--- src/rtl/handshake_pkg.sv ---
// Shared definitions for the valid/ack handshake master family:
// FSM state encoding and a counter-width helper.
package handshake_pkg;

  localparam int STATE_W = 2;

  typedef enum logic [STATE_W-1:0] {
    IDLE     = 2'd0,
    SEND     = 2'd1,
    WAIT_ACK = 2'd2,
    BACKOFF  = 2'd3
  } state_t;

  // Bits needed to hold 0..max_val; never narrower than one bit.
  function automatic int count_width(input int max_val);
    return (max_val < 1) ? 1 : $clog2(max_val + 1);
  endfunction

endpackage

--- src/rtl/hs_fifo.sv ---
// Synchronous FIFO with a combinational head and an occupancy count that is
// one bit wider than a pointer, so full and empty never alias.
module hs_fifo #(
  parameter int DATA_W = 8,
  parameter int DEPTH  = 4
) (
  input  logic                   clk,
  input  logic                   rstn,
  input  logic                   push,
  input  logic                   pop,
  input  logic [DATA_W-1:0]      wdata,
  output logic [DATA_W-1:0]      rdata,
  output logic [$clog2(DEPTH):0] level,
  output logic                   full,
  output logic                   empty
);

  localparam int PTR_W   = $clog2(DEPTH);
  localparam int LEVEL_W = PTR_W + 1;

  logic [DATA_W-1:0] mem [DEPTH];
  logic [PTR_W-1:0]  wr_ptr;
  logic [PTR_W-1:0]  rd_ptr;
  logic              do_push;
  logic              do_pop;

  // A full FIFO refuses a push even when a pop happens on the same edge.
  assign full    = (level == LEVEL_W'(DEPTH));
  assign empty   = (level == '0);
  assign do_push = push & ~full;
  assign do_pop  = pop & ~empty;
  assign rdata   = mem[rd_ptr];

  always_ff @(posedge clk or negedge rstn) begin
    if (!rstn) begin
      wr_ptr <= '0;
      rd_ptr <= '0;
      level  <= '0;
    end else begin
      if (do_push) wr_ptr <= wr_ptr + PTR_W'(1);
      if (do_pop)  rd_ptr <= rd_ptr + PTR_W'(1);
      case ({do_push, do_pop})
        2'b10:   level <= level + LEVEL_W'(1);
        2'b01:   level <= level - LEVEL_W'(1);
        default: level <= level;
      endcase
    end
  end

  always_ff @(posedge clk) begin
    if (do_push) mem[wr_ptr] <= wdata;
  end

endmodule

--- src/rtl/handshake_master_fifo.sv ---
// FIFO-fed valid/ack master: drains queued words one at a time with a
// per-attempt ack timeout, bounded retries and an err pulse on drops.
module handshake_master_fifo
  import handshake_pkg::*;
#(
  parameter int DATA_W    = 8,
  parameter int DEPTH     = 4,
  parameter int TIMEOUT   = 16,
  parameter int MAX_RETRY = 3
) (
  input  logic                   clk,
  input  logic                   rstn,
  input  logic                   in_valid,
  output logic                   in_ready,
  input  logic [DATA_W-1:0]      in_data,
  input  logic                   ack,
  output logic                   valid,
  output logic [DATA_W-1:0]      data,
  output logic                   err,
  output logic [$clog2(DEPTH):0] level,
  output logic                   busy
);

  localparam int TIMER_W = count_width(TIMEOUT);
  localparam int RETRY_W = count_width(MAX_RETRY);
  localparam bit TIMEOUT_EN = (TIMEOUT > 0);
  localparam logic [TIMER_W-1:0] TIMER_LAST = TIMER_W'((TIMEOUT > 0) ? TIMEOUT - 1 : 0);
  localparam logic [RETRY_W-1:0] RETRY_LAST = RETRY_W'(MAX_RETRY);

  state_t              ps;
  state_t              ns;
  logic [TIMER_W-1:0]  timer;
  logic [TIMER_W-1:0]  timer_nx;
  logic [RETRY_W-1:0]  retry;
  logic [RETRY_W-1:0]  retry_nx;
  logic                valid_nx;
  logic [DATA_W-1:0]   data_nx;
  logic                err_nx;
  logic                pop;
  logic [DATA_W-1:0]   head;
  logic                fifo_full;
  logic                fifo_empty;

  hs_fifo #(
    .DATA_W (DATA_W),
    .DEPTH  (DEPTH)
  ) u_fifo (
    .clk   (clk),
    .rstn  (rstn),
    .push  (in_valid),
    .pop   (pop),
    .wdata (in_data),
    .rdata (head),
    .level (level),
    .full  (fifo_full),
    .empty (fifo_empty)
  );

  assign in_ready = ~fifo_full;
  assign busy     = (ps != IDLE) || !fifo_empty;

  // Ack beats a timeout on the same edge; ack is ignored outside WAIT_ACK.
  always_comb begin
    ns       = ps;
    timer_nx = timer;
    retry_nx = retry;
    valid_nx = valid;
    data_nx  = data;
    err_nx   = 1'b0;
    pop      = 1'b0;
    case (ps)
      IDLE: begin
        valid_nx = 1'b0;
        if (!fifo_empty) ns = SEND;
      end
      SEND: begin
        pop      = 1'b1;
        data_nx  = head;
        valid_nx = 1'b1;
        timer_nx = '0;
        retry_nx = '0;
        ns       = WAIT_ACK;
      end
      WAIT_ACK: begin
        if (ack) begin
          valid_nx = 1'b0;
          ns       = IDLE;
        end else if (TIMEOUT_EN && (timer == TIMER_LAST)) begin
          valid_nx = 1'b0;
          if (retry < RETRY_LAST) begin
            retry_nx = retry + RETRY_W'(1);
            ns       = BACKOFF;
          end else begin
            err_nx = 1'b1;
            ns     = IDLE;
          end
        end else if (TIMEOUT_EN) begin
          timer_nx = timer + TIMER_W'(1);
        end
      end
      BACKOFF: begin
        valid_nx = 1'b1;
        timer_nx = '0;
        ns       = WAIT_ACK;
      end
      default: ns = IDLE;
    endcase
  end

  always_ff @(posedge clk or negedge rstn) begin
    if (!rstn) begin
      ps    <= IDLE;
      timer <= '0;
      retry <= '0;
      valid <= 1'b0;
      data  <= '0;
      err   <= 1'b0;
    end else begin
      ps    <= ns;
      timer <= timer_nx;
      retry <= retry_nx;
      valid <= valid_nx;
      data  <= data_nx;
      err   <= err_nx;
    end
  end

endmodule

--- config.mk ---
export PLATFORM = asap7
export DESIGN_NAME = handshake_master_fifo
export DESIGN_NICKNAME = d
export VERILOG_FILES = /design/src/rtl/handshake_pkg.sv /design/src/rtl/hs_fifo.sv /design/src/rtl/handshake_master_fifo.sv
export SDC_FILE = /design/constraint.sdc
export NUM_CORES = 1
export LEC_CHECK = 0
export ABC_AREA = 0
export BUFFER_PORTS_ARGS = -buffer_cell BUFx2_ASAP7_75t_R
export CORE_UTILIZATION = 30
export CORNER = TC
export CTS_BUF_LIST = BUFx16f_ASAP7_75t_R
export DETAILED_ROUTE_END_ITERATION = 16
export GPL_TIMING_DRIVEN = 0
export MAX_ROUTING_LAYER = M5
export PLACE_DENSITY = 0.55
export SKIP_LAST_GASP = 1
export SLEW_MARGIN = 10
export SYNTH_ARGS = -nofsm -noshare
export SYNTH_HDL_FRONTEND = slang
export SYNTH_SLANG_ARGS = --single-unit
--- constraint.sdc ---
# times in ps, capacitances in fF
create_clock -name clk -period 275 [get_ports clk]
set_input_delay 55 -clock clk [delete_from_list [all_inputs] [get_ports clk]]
set_output_delay 55 -clock clk [all_outputs]
set_load 1 [all_outputs]
==> results of run 1 <==
Yosys cell counts:
library cell | number | area share [%]
INVx1 | 45 | 4.8
AO21x1 | 34 | 7.3
DFFHQNx1 | 32 | 23
DFFASRHQNx1 | 26 | 24
OA211x2 | 24 | 6.9
NOR2x1 | 22 | 4.7
NAND2x1 | 21 | 4.5
AND3x1 | 18 | 3.9
OA21x2 | 17 | 4.3
OR3x1 | 12 | 2.6
BUFx3 | 6 | 1.3
BUFx6f | 6 | 2.1
AND2x2 | 5 | 1.1
XNOR2x2 | 5 | 2.0
BUFx2 | 4 | 0.72
OR2x2 | 3 | 0.64
AND4x1 | 2 | 0.50
INVx2 | 2 | 0.29
NAND2x2 | 2 | 0.72
OR4x1 | 2 | 0.50
OR4x2 | 2 | 0.57
AND2x4 | 1 | 0.36
AND5x1 | 1 | 0.29
AOI211x1 | 1 | 0.43
AOI21x1 | 1 | 0.29
NOR3x1 | 1 | 0.39
OAI21x1 | 1 | 0.29
OAI22x1 | 1 | 0.36
OR5x1 | 1 | 0.29
TIEHIx1 | 1 | 0.11
XNOR2x1 | 1 | 0.43
XOR2x2 | 1 | 0.39
cells in the final DEF (no fill, tap or decap), types with 2 or more instances in the layout:
master        n
AND3x1       17
XNOR2x2       5
AND2x2        5
AND4x1        2
DFFASRHQNx1  26
NAND2x1      21
TIEHIx1      26
OR4x2         2
DFFHQNx1     32
BUFx6f        6
NOR2x1       22
BUFx2        29
AO21x1       34
OA21x2       17
BUFx16f       9
OR4x1         2
INVx2         5
NAND2x2       2
OA211x2      24
INVx1        48
OR3x1        12
BUFx3         9
OR2x2         3
cells by family after synthesis:
| family | synth area share [%] |
|---|---|
| xor gates and xnor gates | 2.79 |
| DFF | 47.1 |
| and+or+nand+nor | 21.0 |
| other | 0.107 |
| AOI/OAI and AO/OA | 19.8 |
| buffers and inverters | 9.26 |
final timing paths:
kind	cells past startpoint	to	startpoint	slack, ps
worst max-delay path	4	busy	u_fifo.level[0]	10
worst min-delay path	1	err	rstn	28
worst max register to register	7	u_fifo.mem[0][7]	u_fifo.level[2]	30
worst min register to register	1	u_fifo.mem[1][7]	u_fifo.mem[1][7]	57
max in group asynchronous	1	u_fifo.wr_ptr[0]	rstn	221
min in group clk	2	u_fifo.mem[3][5]	in_data[5]	37
cell type report:
type,count,area [µm²],area share (%)
timing repair buffer,28,2.08,4.20
buffer,16,1.69,3.40
inverter,47,2.08,4.20
tie,26,1.14,2.29
sequential,58,19.2,38.6
clock buffer,9,2.89,5.81
clock inverter,7,0.379,0.763
tap,84,2.45,4.93
multi-input combinational,179,17.8,35.8
stage by stage:
step	power (mW)	setup slack, ps	utilization, %	instance area, µm²
after floorplan	1.03	43.5	-	41.9
after global placement	1.12	37.1	35.0	46.1
after detailed placement	1.13	36.0	35.0	46.1
after CTS	1.47	0.202	37.6	49.5
after global routing	1.53	3.56	37.7	49.7
final	1.47	10.2	37.7	49.7
metal layers:
metal	global-route usage (%)	share of wire, %
M5	2.86	4.4
M3	9.55	45
M6	-	0
M2	12.3	44
M7	-	0
M4	1.52	6.0
power groups by stage:
stage / Sequential [mW] / Combinational (mW) / Clock, mW
after floorplan: 0.518 / 0.510 / 0
after global placement: 0.528 / 0.593 / 0
after detailed placement: 0.528 / 0.597 / 0
after CTS: 0.523 / 0.603 / 0.347
after global routing: 0.527 / 0.644 / 0.358
final: 0.520 / 0.608 / 0.344
worst max-delay path: stages (launching register included):
cell and delay (ps):
DFFASRHQNx1 73, AND3x2 38, AND3x1 26, INVx1 8, BUFx2 19
flip-flops by register name, indices dropped and copies added (netlist names):
register and cells:
data 8, err 1, ps 2, retry 2
timer 5, u_fifo.level 3, u_fifo.mem 32, u_fifo.rd_ptr 2
u_fifo.wr_ptr 2, valid 1
timing repair:
item / in CTS / in global routing
hold buffers: 0 / 0
cloned: 0 / 0
setup buffers: 1 / 2
resized for setup: 0 / 1
setup endpoints to repair: 1 / 1
pin swaps: 1 / 1
==> reports/summary.txt, run 1 <==
M4 routed WL = 45 µm
CTS clk-pin slew, worst paths = 9 ps
ant diodes = 0
worst hold-check path type = primary input to async pin
CTS tree = built
DP HPWL = 536 µm
drt total wl = 745 µm
critical path arrival = 210 ps
routed vias = 2,708
register bit total from synthesis = 58
DR iter-0 viols = 48
crit end category = output pin
WP data required = 220 ps
Synth Instances = 301
sequential share of the synthesized area = 47.1%
WL M2 = 329 µm
worst vdd ir = 6.00 mV
layout filler cell count = 683
total core area = 132 µm²
P_int = 0.997 mW
Period minus WS final = 265 ps
vias in the first global route = 2,473
Switching Power = 0.475 mW
DRC violations left = 0
clock sinks = 58
drt via density = 5.96
number of max-cap violations = 0
per-cell routed wire length = 1.64 µm
Routed M3 length = 337 µm
GRT overflow = 0
status = completed
global-route wire length before repair = 1210 µm
ANT nets after route = 0
cts bufs inserted = 9
number of synthesis warnings = 1
Pins Over Slew Limit = 0
switching part of the total = 32.3%
Startpoint Class = flop
clock power share = 23.4%
nets = 377
final hold violations = 0
die area = 186 µm²
Row Count = 42
setup violators final = 0
clk buf depth = 2
root buffer cell = BUFx16f
total negative setup slack = 0 ps
gpl congestion = 0.579
Die H = 13.7 µm
Starting Density = 31.0%
RSZ-0062 raised after global routing = false
Yosys cell types = 32
largest net degree at the start of global routing = 27
Post-Syn Area = 40.8 µm²
Avg Inst Size Synth = 0.135 µm²
Layout Cells excl Fill = 454
# IOs = 27
Layout Area Growth over Synthesis = 21.9%
Worst-Margin Slew = 116 ps
worst skew pair latency = 46 ps
share of cells above drive strength 1 = 32.4%
Pre-antenna DRT Iters = 4
relative slew slack = 63.7%
Tcrit/Tclk final = 96.3%
Post-Place Cells = 435
hold_ws = 27.6 ps
power density over cell area = 29,600 nW/µm²
leakage = 38.3 nW
Total GRT Usage = 6.92%
power share of the combinational group = 41.3%
CP Max Fanout = 5
Die W = 13.7 µm
CTS H-tree depth = 3
sequential fraction of design power = 35.3%
I/O Buffers = 25
critical path class = flop to output pin
final clock skew = 3.26 ps
Max Clock Freq = 3780 MHz
No activity file was read; power rests on OpenSTA's default activity.
==> run 2: changes to the inputs <==
--- a/config.mk
+++ b/config.mk
@@ -6,16 +6,18 @@
 export NUM_CORES = 1
 export LEC_CHECK = 0
 export ABC_AREA = 0
-export BUFFER_PORTS_ARGS = -buffer_cell BUFx2_ASAP7_75t_R
 export CORE_UTILIZATION = 30
 export CORNER = TC
 export CTS_BUF_LIST = BUFx16f_ASAP7_75t_R
 export DETAILED_ROUTE_END_ITERATION = 16
+export DONT_BUFFER_PORTS = 1
 export GPL_TIMING_DRIVEN = 0
 export MAX_ROUTING_LAYER = M5
-export PLACE_DENSITY = 0.55
+export PLACE_DENSITY = 0.53
 export SKIP_LAST_GASP = 1
 export SLEW_MARGIN = 10
 export SYNTH_ARGS = -nofsm -noshare
 export SYNTH_HDL_FRONTEND = slang
+export SYNTH_HIERARCHICAL = 1
+export SYNTH_MINIMUM_KEEP_SIZE = 0
 export SYNTH_SLANG_ARGS = --single-unit
==> reports/summary.txt, run 2 <==
status = completed
Reg-to-Reg Start = ps[0]
drt via density = 5.85 (-1.9%)
setup violators final = 0 (unchanged)
crit end category = output pin
Post-Syn Area = 41.6 µm² (+2.0%)
largest net degree at the start of global routing = 27 (unchanged)
# IOs = 27 (unchanged)
number of synthesis warnings = 33 (+32)
reg2reg end = u_fifo/level[2]
simple-gate share of the synthesized area = 21.4% (+0.40 points)
hold path endpoint = u_fifo/mem[3][3]
Routed M3 length = 333 µm (-1.2%)
nets = 356 (-5.6%)
R2R Setup Slk = 10 ps (-20 ps)
critical path class = flop to output pin
post-synth top area share = 23.7% (-0.47 points)
Worst path max stage delay = 56 ps (-17 ps)
CTS tree = built
fin area = 49.0 µm² (-1.4%)
relative slew slack = 63.1% (-0.56 points)
Synth top cells by count = INVx1, NAND2x1, AO21x1
family with the most delay on the worst path = buffers and inverters
Row Count = 43 (+2.4%)
register bit total from synthesis = 58 (unchanged)
largest registers = u_fifo/mem: 32 flops, data: 8 flops, timer: 5 flops
dominant combinational cell family by area after synthesis = simple AND/OR/NAND/NOR gates
CP dominant cell by count = AND3x1
area fraction in compound gates after synthesis = 20.7% (+0.88 points)
DP HPWL = 523 µm (-2.4%)
Yosys cell types = 31 (-3.1%)
Tcrit/Tclk final = 97.3% (+0.98 points)
total core area = 136 µm² (+3.3%)
most frequent cells in the layout = INVx1, NAND2x1, AO21x1
CTS clk-pin slew, worst paths = 10 ps (about the same)
worst skew pair latency = 47 ps (about the same)
die area = 190 µm² (+1.7%)
commonest non-fill, non-tap cell in the layout = INVx1
hold_ws = 14.2 ps (-13.4 ps)
XOR/XNOR share of the synthesized area = 1.93% (-0.86 points)
WL M2 = 332 µm (+0.91%)
per-cell routed wire length = 1.69 µm (+2.8%)
Pre-antenna DRT Iters = 3 (-1)
CP Max Fanout = 8 (+3)
Startpoint Class = flop
Starting Density = 30.6% (-0.41 points)
Post-Place Cells = 418 (-3.9%)
Pins Over Slew Limit = 0 (unchanged)
Top reg by flops = u_fifo/mem
Die H = 13.8 µm (+0.84%)
Total GRT Usage = 6.48% (-0.44 points)
routed vias = 2,546 (-6.0%)
hold depth = 1
asr flop ratio synth = 44.8% (unchanged)
worst hold start = in_data[3]
Max Clock Freq = 3740 MHz (-1.0%)
ant diodes = 0 (unchanged)
I/O Buffers = 0 (-100%)
Layout Cells excl Fill = 435 (-4.2%)
Area contributors post-synth = DFFASRHQNx1, DFFHQNx1, NAND2x1
area of the multi-input gates = 18.3 µm² (+2.9%)
Worst-Margin Slew = 118 ps (+1.78 ps)
Period minus WS final = 268 ps (+2.71 ps)
final hold violations = 0 (unchanged)
area leader, netlist = DFFASRHQNx1
sequential cell area = 19.2 µm² (unchanged)
gpl congestion = 0.545 (-5.9%)
worst hold-check path type = primary input to flop
GRT overflow = 0 (unchanged)
post-synthesis adder-cell area fraction = 0% (unchanged)
drt total wl = 734 µm (-1.5%)
worst path bufs/invs = 3 (+1)
clock sinks = 58 (unchanged)
WP data required = 220 ps (about the same)
Main synth FF type = DFFHQNx1
DR iter-0 viols = 95 (+98%)
worst vdd ir = 7.72 mV (+29%)
CP Cell Sequence = BUFx6f, AND3x1, BUFx3, AND3x1, INVx1
global-route wire length before repair = 1190 µm (-1.5%)
cts bufs inserted = 9 (unchanged)
number of max-cap violations = 0 (unchanged)
clk buf depth = 2 (unchanged)
critical path arrival = 213 ps (+3 ps)
Slowest cell on crit path = DFFASRHQNx1
final clock skew = 3.48 ps (+0.221 ps)
sequential share of the synthesized area = 46.2% (-0.91 points)
share of cells above drive strength 1 = 27.5% (-4.9 points)
most common cell in the netlist = INVx1
Avg Inst Size Synth = 0.135 µm² (-0.35%)
leakage = 37.8 nW (-1.2%)
layout filler cell count = 654 (-4.2%)
root buffer cell = BUFx16f
Layout Area Growth over Synthesis = 17.8%
RSZ-0062 raised after global routing = false
Cell Area, Placed = 45.2 µm² (-1.9%)
power density over cell area = 30,600 nW/µm² (+3.1%)
r2r worst-path depth = 8 (+1)
CTS H-tree depth = 3 (unchanged)
Largest register FFs = 32 (unchanged)
vias in the first global route = 2,405 (-2.7%)
M4 routed WL = 44 µm (-2.2%)
DRC violations left = 0 (unchanged)
Synth Instances = 308 (+2.3%)
ANT nets after route = 0 (unchanged)
Die W = 13.8 µm (+0.84%)
[run 2: report_power, final]
part           internal (mW)  total [mW]  switching, mW
registers              0.427       0.506         0.0785
logic                  0.328       0.614          0.286
clock network          0.255       0.376          0.122
total                   1.01        1.50          0.486
[run 2: area by class of cell]
class | instances | share of cell area, %
Timing Repair Buffer | 2 | 0.327
Clock buffer | 10 | 6.55
Inverter | 43 | 3.99
Tie cell | 26 | 2.32
Clock inverter | 6 | 0.774
Buffer | 16 | 4.41
Tap cell | 86 | 5.12
Multi-Input combinational cell | 188 | 37.3
Sequential cell | 58 | 39.2
[run 2: metal layers]
layer,GRT usage (%),share of wire [%],vias to the layer above
M1,-,-,1049
M2,11.5,45,1402
M3,8.87,45,70
M4,2.28,6.0,25
M5,1.97,3.3,0
M6,-,0,0
M7,-,0,-
[run 2: cell families (layout without fill, tap and decap cells)]
kind of cell | count (synthesis) | in the layout
flip-flops | 58 | 58
AO/OA/AOI/OAI | 84 | 84
buffers and inverters | 60 | 77
XOR/XNOR | 5 | 5
other | 2 | 26
AND/OR/NAND/NOR | 99 | 99
[run 2: worst max path at each step]
stage                               start              end  slack, ps  depth (start not counted)
after floorplan                     ps[0]  u_fifo/level[2]        0.5                          9
after global placement              ps[0]  u_fifo/level[2]        -18                          9
after detailed placement            ps[0]  u_fifo/level[2]        -19                          9
after CTS                           ps[0]  u_fifo/level[2]        0.1                          8
after global routing      u_fifo/level[0]             busy        0.4                          5
final                     u_fifo/level[1]             busy          7                          5
[run 2: through the flow]
| step | worst slack [ps] | power, mW | setup TNS [ps] | utilization [%] |
|---|---|---|---|---|
| 2_1_floorplan | 0.507 | 1.06 | 0 | - |
| 3_3_place_gp | -17.7 | 1.12 | -35.0 | 33.3 |
| 3_5_place_dp | -18.8 | 1.12 | -38.2 | 33.3 |
| 4_1_cts | 0.131 | 1.50 | 0 | 35.8 |
| 5_1_grt | 0.418 | 1.55 | 0 | 36.0 |
| 6_report | 7.49 | 1.50 | 0 | 36.0 |
[run 2: timing repair]
action	in CTS	in global routing
resized for setup	2	3
hold buffers	1	0
endpoints found under the hold margin	26	0
setup endpoints to repair	4	3
setup buffers	0	1
